### src/rtl/mux_n_1_rr_pkg.sv
// Shared definitions for the N-to-1 registered multiplexer.
//   mode_e        : channel selection mode (external select or round-robin)
//   DefaultWidth  : default data bits per channel
//   DefaultN      : default number of input channels
package mux_n_1_rr_pkg;

  typedef enum logic {
    ModeSel = 1'b0,
    ModeRr  = 1'b1
  } mode_e;

  localparam int unsigned DefaultWidth = 32;
  localparam int unsigned DefaultN     = 4;

endpackage

### src/rtl/mux_n_1_rr_if.sv
// Handshake bundle between N producers, the multiplexer and one consumer.
//   mode      : 0 = external select, 1 = round-robin
//   sel       : channel index used in external-select mode
//   in_valid  : per-channel data valid
//   in_ready  : per-channel accept (one-hot or zero)
//   in_data   : channel i at bits [i*WIDTH +: WIDTH]
//   out_valid : output register holds data
//   out_ready : consumer accepts out_data
//   out_data  : registered selected data
//   out_ch    : index of the channel that supplied out_data
// Modports: master drives the request side (producers + consumer), slave is the mux.
interface mux_n_1_rr_if #(
  parameter int unsigned WIDTH = 32,
  parameter int unsigned N     = 4,
  parameter int unsigned SELW  = $clog2(N)
) ();

  logic                 mode;
  logic [SELW-1:0]      sel;
  logic [N-1:0]         in_valid;
  logic [N-1:0]         in_ready;
  logic [N*WIDTH-1:0]   in_data;
  logic                 out_valid;
  logic                 out_ready;
  logic [WIDTH-1:0]     out_data;
  logic [SELW-1:0]      out_ch;

  modport master (
    output mode, sel, in_valid, in_data, out_ready,
    input  in_ready, out_valid, out_data, out_ch
  );

  modport slave (
    input  mode, sel, in_valid, in_data, out_ready,
    output in_ready, out_valid, out_data, out_ch
  );

endinterface

### src/rtl/rr_arbiter_n.sv
// Combinational round-robin arbiter.
//   in_valid_i    : request vector
//   rr_ptr_i      : highest-priority channel for this evaluation (must be < N)
//   grant_o       : index of the first requesting channel at or after rr_ptr_i, wrapping
//   grant_valid_o : at least one channel is requesting
module rr_arbiter_n #(
  parameter int unsigned N    = 4,
  parameter int unsigned SELW = $clog2(N)
) (
  input  logic [N-1:0]    in_valid_i,
  input  logic [SELW-1:0] rr_ptr_i,
  output logic [SELW-1:0] grant_o,
  output logic            grant_valid_o
);

  logic [SELW-1:0] idx;

  always_comb begin
    grant_o       = '0;
    grant_valid_o = 1'b0;
    idx           = '0;
    for (int unsigned off = 0; off < N; off++) begin
      idx = SELW'((32'(rr_ptr_i) + off) % N);
      if (!grant_valid_o && in_valid_i[idx]) begin
        grant_valid_o = 1'b1;
        grant_o       = idx;
      end
    end
  end

endmodule

### src/rtl/mux_n_1_rr.sv
// N-to-1 datapath multiplexer with a single registered output slot and valid/ready
// handshakes. Channel choice is either an external index or round-robin arbitration.
//   clk : rising-edge clock
//   rst : synchronous active-high reset
//   bus : mux_n_1_rr_if slave modport (selection, N input streams, one output stream)
module mux_n_1_rr
  import mux_n_1_rr_pkg::*;
#(
  parameter int unsigned WIDTH = DefaultWidth,
  parameter int unsigned N     = DefaultN,
  localparam int unsigned SELW = $clog2(N)
) (
  input logic           clk,
  input logic           rst,
  mux_n_1_rr_if.slave   bus
);

  logic            out_valid_q, out_valid_d;
  logic [WIDTH-1:0] out_data_q, out_data_d;
  logic [SELW-1:0] out_ch_q, out_ch_d;
  logic [SELW-1:0] rr_ptr_q, rr_ptr_d;

  logic [SELW-1:0] rr_grant;
  logic            rr_grant_valid;
  logic [SELW-1:0] grant;
  logic            grant_valid;
  logic            load_en;
  logic            xfer;
  logic [WIDTH-1:0] grant_data;

  rr_arbiter_n #(
    .N    (N),
    .SELW (SELW)
  ) u_arb (
    .in_valid_i    (bus.in_valid),
    .rr_ptr_i      (rr_ptr_q),
    .grant_o       (rr_grant),
    .grant_valid_o (rr_grant_valid)
  );

  always_comb begin
    grant       = '0;
    grant_valid = 1'b0;
    if (bus.mode == ModeRr) begin
      grant       = rr_grant;
      grant_valid = rr_grant_valid;
    end else if (32'(bus.sel) < N) begin
      // Out-of-range select quietly grants nothing.
      grant       = bus.sel;
      grant_valid = bus.in_valid[bus.sel];
    end
  end

  // The slot can be refilled when empty or when it drains this cycle.
  assign load_en = !out_valid_q || bus.out_ready;
  assign xfer    = load_en && grant_valid && !rst;

  always_comb begin
    bus.in_ready = '0;
    grant_data   = '0;
    for (int unsigned i = 0; i < N; i++) begin
      if (grant == SELW'(i)) begin
        bus.in_ready[i] = xfer;
        grant_data      = bus.in_data[i*WIDTH +: WIDTH];
      end
    end
  end

  always_comb begin
    out_valid_d = out_valid_q;
    out_data_d  = out_data_q;
    out_ch_d    = out_ch_q;
    rr_ptr_d    = rr_ptr_q;
    if (load_en) begin
      out_valid_d = xfer;
    end
    if (xfer) begin
      out_data_d = grant_data;
      out_ch_d   = grant;
      if (bus.mode == ModeRr) begin
        rr_ptr_d = (grant == SELW'(N - 1)) ? '0 : grant + 1'b1;
      end
    end
  end

  always_ff @(posedge clk) begin
    if (rst) begin
      out_valid_q <= 1'b0;
      out_data_q  <= '0;
      out_ch_q    <= '0;
      rr_ptr_q    <= '0;
    end else begin
      out_valid_q <= out_valid_d;
      out_data_q  <= out_data_d;
      out_ch_q    <= out_ch_d;
      rr_ptr_q    <= rr_ptr_d;
    end
  end

  assign bus.out_valid = out_valid_q;
  assign bus.out_data  = out_data_q;
  assign bus.out_ch    = out_ch_q;

endmodule

### src/flat_wrapper.sv
// flat-port wrapper written by rule: the top's interface ports become plain ports
module mux_n_1_rr_flat import mux_n_1_rr_pkg::*;
#(
  parameter int unsigned WIDTH = DefaultWidth,
  parameter int unsigned N     = DefaultN,
  localparam int unsigned SELW = $clog2(N)
)
  (clk, rst, bus_mode, bus_sel, bus_in_valid, bus_in_data, bus_out_ready, bus_in_ready, bus_out_valid, bus_out_data, bus_out_ch);
  mux_n_1_rr_if #(.WIDTH(WIDTH), .N(N)) bus_i ();
  input logic clk;
  input logic rst;
  input wire logic [$bits(bus_i.mode)-1:0] bus_mode;
  input wire logic [$bits(bus_i.sel)-1:0] bus_sel;
  input wire logic [$bits(bus_i.in_valid)-1:0] bus_in_valid;
  input wire logic [$bits(bus_i.in_data)-1:0] bus_in_data;
  input wire logic [$bits(bus_i.out_ready)-1:0] bus_out_ready;
  output wire logic [$bits(bus_i.in_ready)-1:0] bus_in_ready;
  output wire logic [$bits(bus_i.out_valid)-1:0] bus_out_valid;
  output wire logic [$bits(bus_i.out_data)-1:0] bus_out_data;
  output wire logic [$bits(bus_i.out_ch)-1:0] bus_out_ch;
  assign bus_i.mode = bus_mode;
  assign bus_i.sel = bus_sel;
  assign bus_i.in_valid = bus_in_valid;
  assign bus_i.in_data = bus_in_data;
  assign bus_i.out_ready = bus_out_ready;
  assign bus_in_ready = bus_i.in_ready;
  assign bus_out_valid = bus_i.out_valid;
  assign bus_out_data = bus_i.out_data;
  assign bus_out_ch = bus_i.out_ch;
  mux_n_1_rr #(.WIDTH(WIDTH), .N(N)) u_core (.clk(clk), .rst(rst), .bus(bus_i));
endmodule
### config.mk
export PLATFORM = asap7
export DESIGN_NAME = mux_n_1_rr_flat
export DESIGN_NICKNAME = d
export VERILOG_FILES = /design/src/rtl/mux_n_1_rr_pkg.sv /design/src/rtl/mux_n_1_rr_if.sv /design/src/rtl/rr_arbiter_n.sv /design/src/rtl/mux_n_1_rr.sv /design/src/flat_wrapper.sv
export SDC_FILE = /design/constraint.sdc
export NUM_CORES = 1
export LEC_CHECK = 0
export BUFFER_PORTS_ARGS = -buffer_cell BUFx2_ASAP7_75t_R
export CORE_ASPECT_RATIO = 1.2
export CORE_MARGIN = 2
export CORE_UTILIZATION = 40
export CORNER = WC
export DETAILED_ROUTE_END_ITERATION = 16
export PLACE_DENSITY_LB_ADDON = 0.1
export RECOVER_POWER = 25
export SLEW_MARGIN = 5
export SYNTH_ARGS = -nofsm -noshare
export SYNTH_HDL_FRONTEND = slang
export SYNTH_SLANG_ARGS = --single-unit
### constraint.sdc
# times in ps, capacitances in fF
create_clock -name clk -period 540 [get_ports clk]
set_input_delay 81 -clock clk [delete_from_list [all_inputs] [get_ports clk]]
set_output_delay 81 -clock clk [all_outputs]
set_load 1 [all_outputs]
### asap7_excerpts/config.mk
# Some lines of asap7/config.mk
# A value set with ?= is a default, which the design's own settings replace.
export DONT_USE_CELLS          = *x1p*_ASAP7* *xp*_ASAP7*
export DONT_USE_CELLS          += SDF* ICG*
export MIN_ROUTING_LAYER       ?= M2
export MIN_CLK_ROUTING_LAYER   ?= M4
export MAX_ROUTING_LAYER       ?= M7
### asap7_excerpts/tech.lef
# Some lines of asap7/lef/asap7_tech_1x_201209.lef
LAYER M1
  TYPE ROUTING ;
  DIRECTION VERTICAL ;
  PITCH 0.036 ;
  WIDTH 0.018 ;
END M1
LAYER M2
  TYPE ROUTING ;
  DIRECTION HORIZONTAL ;
  WIDTH 0.018 ;
  PITCH 0.045 0.036 ;
END M2
LAYER M3
  TYPE ROUTING ;
  DIRECTION VERTICAL ;
  PITCH 0.036 ;
  WIDTH 0.018 ;
END M3
LAYER M4
  TYPE ROUTING ;
  DIRECTION HORIZONTAL ;
  PITCH 0.048 ;
  WIDTH 0.024 ;
END M4
LAYER M5
  TYPE ROUTING ;
  DIRECTION VERTICAL ;
  PITCH 0.048 ;
  WIDTH 0.024 ;
END M5
LAYER M6
  TYPE ROUTING ;
  DIRECTION HORIZONTAL ;
  PITCH 0.064 ;
  WIDTH 0.032 ;
END M6
LAYER M7
  TYPE ROUTING ;
  DIRECTION VERTICAL ;
  PITCH 0.064 ;
  WIDTH 0.032 ;
  TYPE ROUTING ;
  DIRECTION VERTICAL ;
END M7
# Some lines of asap7/lef/asap7sc7p5t_28_R_1x_220121a.lef
SITE asap7sc7p5t
  CLASS CORE ;
  SIZE 0.054 BY 0.270 ;
END asap7sc7p5t
### asap7_excerpts/setRC.tcl
# Some lines of asap7/setRC.tcl
# Resistance in kohm and capacitance in fF, per um of wire. Final timing uses extracted values instead.
set_layer_rc -layer M2 -resistance 4.62311E-02 -capacitance 1.84542E-01
set_layer_rc -layer M3 -resistance 3.63251E-02 -capacitance 1.53955E-01
set_layer_rc -layer M4 -resistance 2.03083E-02 -capacitance 1.89434E-01
set_layer_rc -layer M5 -resistance 1.93005E-02 -capacitance 1.71593E-01
set_layer_rc -layer M6 -resistance 1.18619E-02 -capacitance 1.76146E-01
set_layer_rc -layer M7 -resistance 1.25311E-02 -capacitance 1.47030E-01
set_wire_rc -signal -resistance 3.23151E-02 -capacitance 1.73323E-01
set_wire_rc -clock -resistance 5.13971E-02 -capacitance 1.44549E-01
### asap7_excerpts/cells.lib
/* An excerpt, not the whole library; the values are those that the flow read. Cells: for some kinds
   of gate, the type with the most instances after synthesis of the first run. Some cells of the
   worst setup path after synthesis of the first run are included. Some of that path's arcs have
   their delay table, in full. All files have the units and conditions of the first. Everything else
   is left out. */
/* asap7/lib/NLDM/asap7sc7p5t_INVBUF_RVT_SS_nldm_220122.lib.gz */
library (asap7sc7p5t_INVBUF_RVT_SS_nldm_211120) {
  delay_model : table_lookup;
  capacitive_load_unit (1,ff);
  leakage_power_unit : "1pW";
  time_unit : "1ps";
  voltage_unit : "1V";
  nom_temperature : 100;
  nom_voltage : 0.63;
  operating_conditions (PVT_0P63V_100C) {
    process : 1;
    temperature : 100;
    voltage : 0.63;
  }
  lu_table_template (delay_template_7x7_x1) {
    variable_1 : input_net_transition;
    variable_2 : total_output_net_capacitance;
  }
  cell (INVx1_ASAP7_75t_R) {
    area : 0.04374;
    leakage_power () {
      value : 707.158;
    }
    pin (Y) {
      direction : output;
      function : "!A";
      timing () {
        related_pin : "A";
        timing_sense : negative_unate;
        timing_type : combinational;
        cell_fall (delay_template_7x7_x1) {
          index_1 ("5, 10, 20, 40, 80, 160, 320");
          index_2 ("0.72, 1.44, 2.88, 5.76, 11.52, 23.04, 46.08");
          values ( \
            "8.10077, 11.6397, 18.61, 32.5206, 60.4052, 116.053, 227.272", \
            "10.0385, 13.475, 20.5114, 34.4091, 62.2385, 117.783, 229.035", \
            "13.3213, 17.2632, 24.2587, 38.2193, 66.037, 121.527, 232.688", \
            "17.9629, 23.5335, 31.9242, 45.8725, 73.6283, 129.002, 240.03", \
            "24.2246, 32.2549, 44.0278, 61.344, 89.3587, 144.255, 254.776", \
            "32.7812, 43.8698, 60.0924, 84.6722, 119.795, 176.055, 286.655", \
            "43.8774, 59.4999, 82.2933, 116.631, 166.354, 236.966, 349.355" \
          );
        }
      }
    }
    pin (A) {
      direction : input;
      capacitance : 0.578766;
    }
  }
}
/* asap7/lib/NLDM/asap7sc7p5t_OA_RVT_SS_nldm_211120.lib.gz */
library (asap7sc7p5t_OA_RVT_SS_nldm_211120) {
  lu_table_template (delay_template_7x7_x1) {
    variable_1 : input_net_transition;
    variable_2 : total_output_net_capacitance;
  }
  cell (OA31x2_ASAP7_75t_R) {
    area : 0.2187;
    pin (Y) {
      direction : output;
      function : "(A1 * B1) + (A2 * B1) + (A3 * B1)";
      timing () {
        related_pin : "A2";
        timing_sense : positive_unate;
        timing_type : combinational;
        cell_rise (delay_template_7x7_x1) {
          index_1 ("5, 10, 20, 40, 80, 160, 320");
          index_2 ("1.44, 2.88, 5.76, 11.52, 23.04, 46.08, 92.16");
          values ( \
            "37.2779, 43.5058, 54.0489, 73.3012, 110.555, 184.541, 332.184", \
            "38.7328, 44.9407, 55.5139, 74.7797, 112.031, 186.016, 333.66", \
            "41.8311, 48.0502, 58.6208, 77.8768, 115.149, 189.126, 336.784", \
            "48.7546, 54.9563, 65.3906, 84.649, 122.004, 196.045, 343.724", \
            "60.5088, 66.8286, 77.4317, 96.7487, 134.014, 208.017, 355.68", \
            "78.4317, 85.0148, 95.9165, 115.41, 152.818, 226.816, 374.503", \
            "104.382, 111.762, 123.174, 142.887, 180.246, 254.34, 402.377" \
          );
        }
      }
    }
    pin (A1) {
      direction : input;
      capacitance : 0.82115;
    }
    pin (A2) {
      direction : input;
      capacitance : 0.825409;
    }
    pin (A3) {
      direction : input;
      capacitance : 1.00409;
    }
    pin (B1) {
      direction : input;
      capacitance : 0.466158;
    }
  }
}
/* asap7/lib/NLDM/asap7sc7p5t_SEQ_RVT_SS_nldm_220123.lib */
library (asap7sc7p5t_SEQ_RVT_SS_nldm_220123) {
  cell (DFFHQNx1_ASAP7_75t_R) {
    area : 0.2916;
    leakage_power () {
      value : 3148.24;
    }
    pin (QN) {
      direction : output;
      function : "IQN";
    }
    pin (CLK) {
      direction : input;
      capacitance : 0.446638;
    }
    pin (D) {
      direction : input;
      capacitance : 0.524726;
    }
    ff (IQN,IQNN) {
      clocked_on : "CLK";
      next_state : "!D";
    }
  }
}
/* asap7/lib/NLDM/asap7sc7p5t_SIMPLE_RVT_SS_nldm_211120.lib.gz */
library (asap7sc7p5t_SIMPLE_RVT_SS_nldm_211120) {
  cell (NAND2x1_ASAP7_75t_R) {
    area : 0.08748;
    leakage_power () {
      value : 1019.9;
    }
    pin (Y) {
      direction : output;
      function : "(!A) + (!B)";
    }
    pin (A) {
      direction : input;
      capacitance : 0.924899;
    }
    pin (B) {
      direction : input;
      capacitance : 0.924444;
    }
  }
}
# [After elaboration in Yosys (flattened, before gate mapping)]
# Index checks and enable logic that the tools add are counted.
[classes] n_addsub=4 n_lt_le_gt_ge=5 eq_ne=3 mux=29 reduce_logical=13
[ops] op="$mux 32" count=4
[ops] op="$lt 2x3->1 const B" count=5
[ops] op="$mux 1" count=14
[ops] op="$mux 2" count=6
[ops] op="$bmux 1 s2" count=5
[ops] op="$logic_and 1x1->1" count=5
[ops] op="$logic_not 1->1" count=5
[ops] op="$add 2x1->2 const B" count=2
[ops] op="$add 2x2->2 const B" count=2
[ops] op="$eq 2x2->1 const B" count=2
[ops] op="$eq 2x1->1 const B" count=1
[ops] op="$logic_not 2->1" count=1
[ops] op="$reduce_and 2->1" count=1
[ops] op="$logic_or 1x1->1" count=1
[word_totals] regBits=37 inputBits=138

# [Logic depth before layout (Yosys ltp)]
# Gate-level depths: netlist of the first run.
[logic_depth] ltp_word=18 depth_mapped=10 mapped_depth_nobuf=7

# [Hierarchy]
# Synthesis of the first run repeated with hierarchy kept, for this count alone.
[hier_totals] cells_unflattened=381 hier_area_um2=42.340
[by_module_without_submodules] mod="mux_n_1_rr" n_inst=1 cells_per_inst=368 area_each_um2=41.145
[by_module_without_submodules] mod="rr_arbiter_n" n_inst=1 cells_per_inst=13 area_each_um2=1.196

# [Worst setup path before layout of the first run]
# OpenSTA, ideal clock, no wires.
[synth_timing] path_kind="register to output" startpoint="register u_core.rr_ptr_q[0]" endpoint="output port bus_in_ready[2]" t_arrival_ps=401.5 path_slack_ps=57.5 stages_incl_launch_ff=8 n_path_buf=2 path_cell_list="DFFHQNx1 INVx1 OR4x1 AOI21x1 OA31x2 BUFx6f BUFx3 AND3x1"
[synth_via] elab_chain_len=16
[synth_rtl] item="from (decl)" line="mux_n_1_rr.sv:21" rtl="logic [SELW-1:0] rr_ptr_q, rr_ptr_d;"
[synth_rtl] item="from (signal assigned)" line="mux_n_1_rr.sv:96" rtl="rr_ptr_q <= rr_ptr_d;"
[synth_rtl] item="parallel branches: the longest is 15 deep, another holds $add 2x1->2"
[synth_rtl] item="$mux 1 *" line="mux_n_1_rr.sv:62" rtl="if (grant == SELW'(i)) begin"
[synth_rtl] item="to (decl)" line="flat_wrapper.sv:17" rtl="output wire logic [$bits(bus_i.in_ready)-1:0] bus_in_ready;"
# Every way passes the cells marked *. The select of a mux whose other input is x is not followed.

# [Final worst setup path of the first run]
[layout_timing] startpoint="register u_core.rr_ptr_q[0]" endpoint="output port bus_in_ready[3]"
# Same word-level chain as after synthesis.

# [Use of the excerpt's cells after synthesis of the first run]
[synth_cells_by_type] lib_cell="NAND2x1" count=55 area_um2=4.811
[synth_cells_by_type] lib_cell="INVx1" count=43 area_um2=1.881
[synth_cells_by_type] lib_cell="DFFHQNx1" count=37 area_um2=10.789
[synth_cells_by_type] lib_cell="OA31x2" count=15 area_um2=3.280
[synth_cells_by_type] lib_cell="types not in the excerpt (26)" count=249 area_um2=25.748
[synth_cells_by_type] lib_cell="all cells" count=399 area_um2=46.510

# [Cell delays on the worst setup path before layout of the first run]
# OpenSTA, ideal clock, no wires.
[synth_launch] path_kind="register to output" launch_clk_at_ps=0.0
[synth_path_arcs] lib_cell="DFFHQNx1" arc="CLK -> QN" edge_in_out="rise -> rise" input_slew_ps=0.0 load_fF=4.38 cell_delay_ps=98.2
[synth_path_arcs] lib_cell="INVx1" arc="A -> Y" edge_in_out="rise -> fall" input_slew_ps=78.8 load_fF=2.37 cell_delay_ps=39.5
[synth_path_arcs] lib_cell="OR4x1" arc="B -> Y" edge_in_out="fall -> fall" input_slew_ps=42.2 load_fF=1.54 cell_delay_ps=67.7
[synth_path_arcs] lib_cell="AOI21x1" arc="A1 -> Y" edge_in_out="fall -> rise" input_slew_ps=31.1 load_fF=0.82 cell_delay_ps=20.7
[synth_path_arcs] lib_cell="OA31x2" arc="A2 -> Y" edge_in_out="rise -> rise" input_slew_ps=26.1 load_fF=5.38 cell_delay_ps=59.3
[synth_path_arcs] lib_cell="BUFx6f" arc="A -> Y" edge_in_out="rise -> rise" input_slew_ps=48.0 load_fF=5.43 cell_delay_ps=37.9
[synth_path_arcs] lib_cell="BUFx3" arc="A -> Y" edge_in_out="rise -> rise" input_slew_ps=20.2 load_fF=5.11 cell_delay_ps=36.1
[synth_path_arcs] lib_cell="AND3x1" arc="B -> Y" edge_in_out="rise -> rise" input_slew_ps=30.4 load_fF=1.00 cell_delay_ps=42.1
[synth_capture] t_arrival_ps=401.5 t_required_ps=459.0 path_slack_ps=57.5

==> results of run 1 <==
-- power breakdown --
| group | internal [W] | switching, W | total, W | leakage (nW) |
|---|---|---|---|---|
| Combinational | 0.0000552 | 0.0000484 | 0.000104 | 611 |
| Sequential | 0.0000755 | 0.00000358 | 0.0000792 | 104 |
| Clock | 0.0000244 | 0.0000222 | 0.0000466 | 16.3 |
-- worst register-to-register path, stage delays in order (launching register included) --
cell and delay, ps:
DFFHQNx1 101, BUFx6f 42, AND2x4 29, AO22x2 43
NAND2x1 17, AO32x2 59, BUFx2 37, BUFx5 68
NAND2x1 36, AO221x1 52, NAND2x1 21
-- layout make-up --
type | count | area [um2] | share of cell area, %
multi-input combinational | 282 | 30.4 | 48.3
timing repair buffer | 210 | 16.2 | 25.8
sequential | 37 | 10.8 | 17.1
tap | 86 | 2.51 | 3.98
inverter | 46 | 2.07 | 3.29
clock buffer | 8 | 0.948 | 1.50
-- cells in the mapped netlist (6+ instances only) --
cell type	n	area [um2]
OA211x2	6	0.700
AND2x2	37	3.24
AO21x1	25	2.19
DFFHQNx1	37	10.8
NAND2x1	55	4.81
AOI21x1	33	3.85
AND3x1	18	1.57
OR3x1	18	1.57
BUFx2	16	1.17
BUFx3	11	0.962
AO221x1	18	2.62
OA31x2	15	3.28
OA21x2	32	3.27
INVx1	43	1.88
-- sequential cells by signal, indices dropped and copies added (netlist names) --
register,cells
u_core.bus.out_ch,2
u_core.bus.out_valid,1
u_core.bus.out_data,32
u_core.rr_ptr_q,2
-- logic make-up (layout without fill, tap and decap cells) --
family	after synthesis	after routing	synth area share, %
compound gates	139	139	37.1
xor+xnor	1	1	0.345
flops	37	37	23.2
buf+inv	80	264	11.9
simple gates	142	142	27.4
-- timing repair --
| item | in CTS | in global routing |
|---|---|---|
| pin swaps | 8 | 3 |
| gates cloned | 1 | 0 |
| endpoints found under the setup margin | 4 | 4 |
| resized for setup | 7 | 5 |
| setup buffers | 9 | 5 |
-- how the worst max path moves through the flow --
stage | from | to | cells after the start
after floorplan | u_core.rr_ptr_q[0]$_SDFFE_PP0P_ | bus_in_ready[2] | 7
after global placement | u_core.rr_ptr_q[0]$_SDFFE_PP0P_ | u_core.bus.out_data[4]$_SDFFE_PP0P_ | 8
after detailed placement | u_core.rr_ptr_q[0]$_SDFFE_PP0P_ | u_core.bus.out_data[8]$_SDFFE_PP0P_ | 8
after CTS | u_core.rr_ptr_q[0]$_SDFFE_PP0P_ | bus_in_ready[0] | 6
after global routing | u_core.rr_ptr_q[0]$_SDFFE_PP0P_ | bus_in_ready[3] | 8
final | u_core.rr_ptr_q[0]$_SDFFE_PP0P_ | bus_in_ready[3] | 8
-- per-stage QoR --
| step | utilization [%] | area (um2) | total power [W] |
|---|---|---|---|
| detailed placement | 53.1 | 60.2 | 0.000182 |
| global placement | 53.1 | 60.2 | 0.000181 |
| finish | 55.5 | 63.0 | 0.000230 |
| floorplan | - | 46.5 | 0.000154 |
| global route | 55.5 | 63.0 | 0.000239 |
| CTS | 55.1 | 62.5 | 0.000231 |
-- per-layer routing --
metal  GRT usage, %  vias up  part of all wire (%)
M3             15.1      323                    43
M2             15.3     2233                    34
M6                0        0                     0
M7                0        -                     0
M5             5.72        0                    13
M4             3.44      129                    10
M1                -     1732                     -
==> impl_metrics.tcl, run 1 <==
set metrics [dict create \
    wl_mm 1.49 \
    synthCells 399 \
    wl_per_cell_um 2.23 \
    hold_path.class "in -> reg" \
    cp.required_ps 459 \
    min_to "u_core.bus.out_valid$_SDFFE_PP0P_" \
    finalHoldViolCount 0 \
    dr_wl_m3_um 644 \
    end_kind "output pin" \
    worst-r2r-setup-slack_ps 18 \
    drtPass1Iterations 4 \
    synth_async_sr_flop_share_pct 0 \
    pin_count 177 \
    synth_warnings 1 \
    drtIter0Drc 82 \
    synth_area_um2 46.5 \
    htreeDepth 2 \
    reg2reg_to "u_core.bus.out_data[4]$_SDFFE_PP0P_" \
    drive_above_1_share_pct 56.1 \
    r2r-start "u_core.rr_ptr_q[0]$_SDFFE_PP0P_" \
    viasPerCell 6.60 \
    grt_pass1_vias 4221 \
    ir_drop_uv 1880 \
    fin_hold_ws_ps 44.2 \
    area_delta_synth_final_pct 35.4 \
    slew_headroom_pct 35.1 \
    slowest_stage "DFFHQNx1" \
    vias 4417 \
    grt_usage_pct 8.01 \
    worstPathArrival_ps 461 \
    die_w_um 13.8 \
    crit_path_max_incr_delay_ps 101 \
    violations "setup timing" \
    setup_slack_ps -2.38 \
    critical_path_buf_inv_count 3 \
    grt_pass1_wl_mm 2.23 \
    r2r_cells 10 \
    dieArea_um2 219 \
    cts_tree "done" \
    ys_ff_latch 37 \
    outcome "finished, violations left" \
    cp_max_fo 6 \
    fin_crit_sh_pct 100 \
    cts_root_buffer "BUFx4" \
    cp_top_family "compound AO/OA/AOI/OAI gates" \
    layout_common_cells "BUFx2, NAND2x1, INVx1, DFFHQNx1, AND2x2" \
    initial_core_util_pct 41.0 \
    drc 0 \
    cts_buffers 5 \
    rsz0062_at_grt "yes" \
    grt_overflow_total 0 \
    drtAntennaViolNets 0 \
    wl_m2_um 501 \
    cts_buffer_depth 2 \
    rows 43 \
    routabilityCongestion 0.551 \
    core_area_um2 113 \
    setup_violations 2 \
    dpl.cell_count 646 \
    finalWorstPathRequiredPeriod_ps 542 \
    path_clk_slew_ps 33 \
    routed-wl-m4_um 154 \
    synth_ff_type "DFFHQNx1" \
    dp_hpwl_mm 1.19 \
    cp-start-kind "register" \
    max_cap_viol_count 0 \
    cts_sinks 37 \
    fillers 691 \
    min_path_cells 3 \
    port_buffers 176 \
    grt_max_degree 33 \
    syn_nets 537 \
    p_per_area_nw_per_um2 3650 \
    worstPathCellList "BUFx6f > AND2x4 > AO22x2 > OA21x2 > OA31x2 > BUFx12f > AND3x1 > BUFx3" \
    ys_seq_area_share_pct 23.2 \
    syn_area_per_cell_um2 0.117 \
    diodes 0 \
    tightestPinTransition_ps 208 \
    cts_hold_buf 0 \
    final.setup.tns_ps -4.09 \
    clock_skew_ps 3.21 \
    place_ws_ps 17.1 \
    num-nets-final 720 \
    p_leak_nw 731 \
    fin_cells 669 \
    max_freq_ghz 1.84 \
    slew_violations 0 \
    worstSetupPathType "reg -> out" \
    synthDistinctLibCells 30 \
    die_h_um 15.8 \
    worstHoldStart "bus_out_ready" \
    clk-insertion-delay-late_ps 80 \
    final_common_cell "BUFx2" \
]
No activity file was read; power rests on OpenSTA's default activity.
==> inputs of run 2 (changes only) <==
--- a/config.mk
+++ b/config.mk
@@ -8,7 +8,7 @@
 export BUFFER_PORTS_ARGS = -buffer_cell BUFx2_ASAP7_75t_R
 export CORE_ASPECT_RATIO = 1.2
 export CORE_MARGIN = 2
-export CORE_UTILIZATION = 40
+export CORE_UTILIZATION = 49
 export CORNER = WC
 export DETAILED_ROUTE_END_ITERATION = 16
 export PLACE_DENSITY_LB_ADDON = 0.1
==> run 2 against run 1 <==
  * The run still ends with setup timing unresolved
  * Utilization is 16 points higher
  * Sequential power hardly changed
  * Flip-flop and latch count stayed put
  * Final area is 2.5% higher
  * Worst setup slack worse by 2.5 ps
  * Combinational power is 8% higher
  * Final cell count is 1.0% higher
  * Via count hardly changed
  * Maximum frequency is 0.46% lower
  * Die area is 14% lower
  * Sequential share of layout area is 0.41 points lower
  * Clock-buffer cell count is 1 lower
  * Critical path type unchanged
  * Largest cell class unchanged
==> impl_metrics.tcl, run 2 (synthesis results as in run 1) <==
set metrics [dict create \
    critPathLaunch "u_core.rr_ptr_q[0]$_SDFFE_PP0P_" \
    m3_usage_pct 16.8 \
    wl_mm 1.45 \
    cts_sinks 37 \
    finalHoldViolCount 0 \
    worstHoldStart "bus_out_ready" \
    p_per_area_nw_per_um2 3490 \
    fin_hold_ws_ps 38.6 \
    worst-r2r-setup-slack_ps 8 \
    vias 4413 \
    slew_violations 0 \
    initial_core_util_pct 51.5 \
    finalWorstPathRequiredPeriod_ps 545 \
    drc 0 \
    outcome "finished, violations left" \
    dieArea_um2 189 \
    worstPathCellList "BUFx3 > OR4x1 > AOI21x1 > OA31x2 > BUFx12f > AND3x1 > BUFx3" \
    grtUsagem4_pct 6.14 \
    reg2reg_to "u_core.bus.out_data[4]$_SDFFE_PP0P_" \
    clock_skew_ps 6.73 \
    critical_path_buf_inv_count 3 \
    r2r_cells 11 \
    tightestPinTransition_ps 110 \
    max_cap_viol_count 0 \
    fin_crit_sh_pct 101 \
    wl_per_cell_um 2.14 \
    min_path_cells 3 \
    slowest_stage "DFFHQNx1" \
    drtAntennaViolNets 0 \
    drtPass1Iterations 4 \
    diodes 0 \
    cp_top_family "flip-flops" \
    cp.depth 7 \
    die_h_um 14.7 \
    cp.required_ps 459 \
    cts_tree "done" \
    pin_count 177 \
    cp-start-kind "register" \
    cp_max_fo 5 \
    htreeDepth 2 \
    fin_util_pct 71.5 \
    grt_usage_pct 8.85 \
    clk-insertion-delay-late_ps 80 \
    crit_path_max_incr_delay_ps 113 \
    worstSetupPathType "reg -> out" \
    cts_buffers 5 \
    drive_above_1_share_pct 57.2 \
    min_to "u_core.bus.out_valid$_SDFFE_PP0P_" \
    grt_overflow_total 0 \
    final_common_cell "BUFx2" \
    dp_hpwl_mm 1.18 \
    routabilityCongestion 0.554 \
    grt_pass1_wl_mm 2.14 \
    num-nets-final 737 \
    crit_top_cell "BUFx3" \
    worstPathArrival_ps 464 \
    cts_buffer_depth 2 \
    layout_common_cells "BUFx2, NAND2x1, INVx1, AND2x2, DFFHQNx1" \
    rsz0062_at_grt "yes" \
    hold_path.class "in -> reg" \
    slew_headroom_pct 65.6 \
    grt_max_degree 25 \
    path_clk_slew_ps 56 \
    rows 38 \
    cts_root_buffer "BUFx2" \
    max_freq_ghz 1.84 \
    die_w_um 12.9 \
    grt.busiest_layer "M3" \
    violations "setup timing" \
    grt_pass1_vias 4296 \
    ir_drop_uv 1240 \
    viasPerCell 6.53 \
    m2_usage_pct 16.4 \
    r2r-start "u_core.rr_ptr_q[0]$_SDFFE_PP0P_" \
    end_kind "output pin" \
    core_area_um2 90.3 \
    port_buffers 176 \
    area_delta_synth_final_pct 38.7 \
    p_leak_nw 763 \
    setup_violations 2 \
    setup_slack_ps -4.91 \
    largest_reg_flops 32 \
    drtIter0Drc 97 \
]
## run 2: cell types whose count changed in the layout (fill, tap and decap cells not counted), moves of 5 or more
cell,previous run,this run
BUFx4,6,1
BUFx2,192,205
BUFx12f,1,6
BUFx3,7,12
## run 2: tightest hold or removal path, cell delays in order
cell	delay, ps
BUFx2	21
NOR2x1	12
OA21x2	34
## run 2: final cells by class
cell class	count	area (um2)
clock inverter	1	0.0729
tap	76	2.22
fill	566	25.8
multi-input combinational	282	30.3
sequential	37	10.8
clock buffer	7	0.554
timing repair buffer	227	18.5
inverter	46	2.07
## run 2: worst max path at each step
stage	endpoint	slack (ps)
2_1_floorplan	bus_in_ready[2]	57
3_3_place_gp	u_core.bus.out_data[27]$_SDFFE_PP0P_	35
3_5_place_dp	u_core.bus.out_data[27]$_SDFFE_PP0P_	32
4_1_cts	bus_in_ready[2]	-9
5_1_grt	bus_in_ready[3]	-24
6_report	bus_in_ready[2]	-5
## run 2: report_power, final
part | leakage (nW) | internal (W) | switching [W]
Clock | 8.60 | 0.0000121 | 0.0000224
Combinational | 651 | 0.0000613 | 0.0000499
Sequential | 104 | 0.0000752 | 0.00000372
## run 2: routing by layer
layer | wire length (um) | part of all wire [%] | vias to the layer above
M1 | - | - | 1767
M2 | 446 | 31 | 2207
M3 | 628 | 43 | 344
M4 | 248 | 17 | 95
M5 | 123 | 8.5 | 0
M6 | 0 | 0 | 0
M7 | 0 | 0 | -
## run 2: repair_timing
item                       CTS  global route
setup endpoints to repair    4            21
gates resized for setup     14            18
cloned                       1             3
hold buffers                 0             0
setup buffers               15             7
pin swaps                    9             4
## run 2: stage by stage
step	cells	area, um2	TNS (ps)	setup slack [ps]	power [W]
floorplan	399	46.5	0	57.5	0.000154
global placement	642	60.5	0	35.0	0.000182
detailed placement	642	60.5	0	32.3	0.000183
CTS	666	63.1	-23.7	-9.24	0.000221
global route	676	64.5	-144	-23.7	0.000234
finish	676	64.5	-9.45	-4.91	0.000225
==> inputs of run 3 (changes only) <==
--- a/config.mk
+++ b/config.mk
@@ -6,7 +6,7 @@
 export NUM_CORES = 1
 export LEC_CHECK = 0
 export BUFFER_PORTS_ARGS = -buffer_cell BUFx2_ASAP7_75t_R
-export CORE_ASPECT_RATIO = 1.2
+export CORE_ASPECT_RATIO = 1.1
 export CORE_MARGIN = 2
 export CORE_UTILIZATION = 49
 export CORNER = WC
==> run 3 against run 2 <==
  * Final cell count fell by 3.1%
  * Largest power group unchanged
  * Worst setup slack lost 1.7 ps
  * Clock skew decreased by 2.8 ps
  * Via count decreased by 1.5%
  * Sequential power barely moved
  * Highest routed layer unchanged
  * Sequential share of layout area up 0.68 points
  * The flow still finishes with violations (setup timing)
==> impl_metrics.tcl, run 3 (synthesis results as in run 1) <==
set metrics [dict create \
    vias 4345 \
    regArea_um2 10.8 \
    reg2reg_to "u_core.bus.out_data[26]$_SDFFE_PP0P_" \
    tightestPinTransition_ps 111 \
    rsz0062_at_grt "yes" \
    clk-insertion-delay-late_ps 76 \
    dp_hpwl_mm 1.15 \
    layout_common_cells "BUFx2, NAND2x1, INVx1, AND2x2, DFFHQNx1" \
    pin_count 177 \
    r2r-start "u_core.rr_ptr_q[0]$_SDFFE_PP0P_" \
    fillers 541 \
    outcome "finished, violations left" \
    cts_sinks 37 \
    num-nets-final 718 \
    p_per_area_nw_per_um2 3490 \
    ir_drop_uv 1330 \
    grt_usage_pct 9.04 \
    cp_max_fo 6 \
    grt_max_degree 38 \
    routed-wl-m4_um 200 \
    fin_hold_ws_ps 46.1 \
    finalWorstPathRequiredPeriod_ps 547 \
    rows 37 \
    cts_tree "done" \
    wl_per_cell_um 2.19 \
    critPathLaunch "u_core.rr_ptr_q[0]$_SDFFE_PP0P_" \
    diodes 0 \
    core_area_um2 92.2 \
    dpl.cell_count 634 \
    cts_root_buffer "BUFx2" \
    worstSetupPathType "reg -> out" \
    dr_wl_m3_um 624 \
    dieArea_um2 189 \
    fin_crit_sh_pct 101 \
    wl_m2_um 475 \
    drive_above_1_share_pct 55.8 \
    drtIter0Drc 67 \
    port_buffers 176 \
    r2r_cells 9 \
    hold_path.class "in -> reg" \
    path_clk_slew_ps 50 \
    routabilityCongestion 0.562 \
    cp-start-kind "register" \
    wl_mm 1.43 \
    fin_cells 655 \
    grt_overflow_total 0 \
    clock_skew_ps 3.89 \
    cts_buffers 5 \
    htreeDepth 2 \
    slew_violations 0 \
    setup_violations 2 \
    end_kind "output pin" \
    min_path_cells 3 \
    p_leak_nw 716 \
    cp.required_ps 459 \
    routed.top_layer "M5" \
    violations "setup timing" \
    min_to "u_core.bus.out_valid$_SDFFE_PP0P_" \
    initial_core_util_pct 50.4 \
    viasPerCell 6.63 \
    slew_headroom_pct 65.3 \
    cts_buffer_depth 2 \
    grt_pass1_wl_mm 2.20 \
    finalHoldViolCount 0 \
    final_common_cell "BUFx2" \
    worstHoldStart "bus_out_ready" \
    drtPass1Iterations 2 \
    drc 0 \
    drtAntennaViolNets 0 \
    die_w_um 13.3 \
    max_cap_viol_count 0 \
    largest_reg_flops 32 \
    setup_slack_ps -6.65 \
    area_delta_synth_final_pct 33.3 \
    max_freq_ghz 1.83 \
    multiInputGateArea_um2 30.3 \
    grt_pass1_vias 4282 \
    worst-r2r-setup-slack_ps 17 \
    die_h_um 14.2 \
    worstPathArrival_ps 466 \
]
-- run 3: cell count changes in the layout (fill, tap and decap cells not counted) --
cell / delta
BUFx10: +1
BUFx12f: -5
BUFx6f: -4
BUFx4f: +1
BUFx3: -1
BUFx2: -11
-- run 3: final cells by class --
cell class,count,area share [%]
clock buffer,7,0.893
sequential,37,17.4
timing repair buffer,208,25.8
multi-input combinational,282,48.9
clock inverter,1,0.118
tap,74,3.48
inverter,46,3.34
-- run 3: report_power, final --
part / internal [W] / switching, W / total (W)
combinational: 0.0000547 / 0.0000482 / 0.000104
sequential: 0.0000752 / 0.00000381 / 0.0000792
clock: 0.0000121 / 0.0000215 / 0.0000336
-- run 3: worst max path at each step --
stage	endpoint	slack (ps)	depth (start not counted)
6_report	bus_in_ready[2]	-7	8
5_1_grt	bus_in_ready[2]	-29	7
4_1_cts	bus_in_ready[2]	-9	7
2_1_floorplan	bus_in_ready[2]	57	7
3_3_place_gp	u_core.bus.out_ch[1]$_SDFFE_PP0P_	31	9
3_5_place_dp	u_core.bus.out_ch[1]$_SDFFE_PP0P_	27	9
-- run 3: critical path: stages (launching register included) --
cell and delay (ps):
DFFHQNx1 114, BUFx3 44, NOR2x1 16, AO22x2 37
OA21x2 34, OA31x2 51, BUFx12f 30, AND3x1 35
BUFx3 28
-- run 3: repair_timing --
| item | CTS | global route |
|---|---|---|
| gates cloned | 2 | 0 |
| setup buffers | 11 | 0 |
| hold buffers | 0 | 0 |
| setup endpoints to repair | 4 | 33 |
| pin swaps | 5 | 5 |
| resized for setup | 7 | 14 |
-- run 3: per-layer routing --
layer | track usage, % | up-vias
M1 | - | 1729
M2 | 17.4 | 2190
M3 | 17.1 | 328
M4 | 5.59 | 98
M5 | 4.55 | 0
M6 | 0 | 0
M7 | 0 | -
-- run 3: stage by stage --
stage	worst slack (ps)	instance area, um2	total power [W]	utilization [%]	setup TNS [ps]
after floorplan	57.5	46.5	0.000154	-	0
after detailed placement	26.7	59.8	0.000181	64.8	0
after global routing	-29.0	62.0	0.000225	67.2	-94.2
after CTS	-8.79	61.7	0.000217	66.9	-16.4
after global placement	31.1	59.8	0.000180	64.8	0
final	-6.65	62.0	0.000216	67.2	-11.9
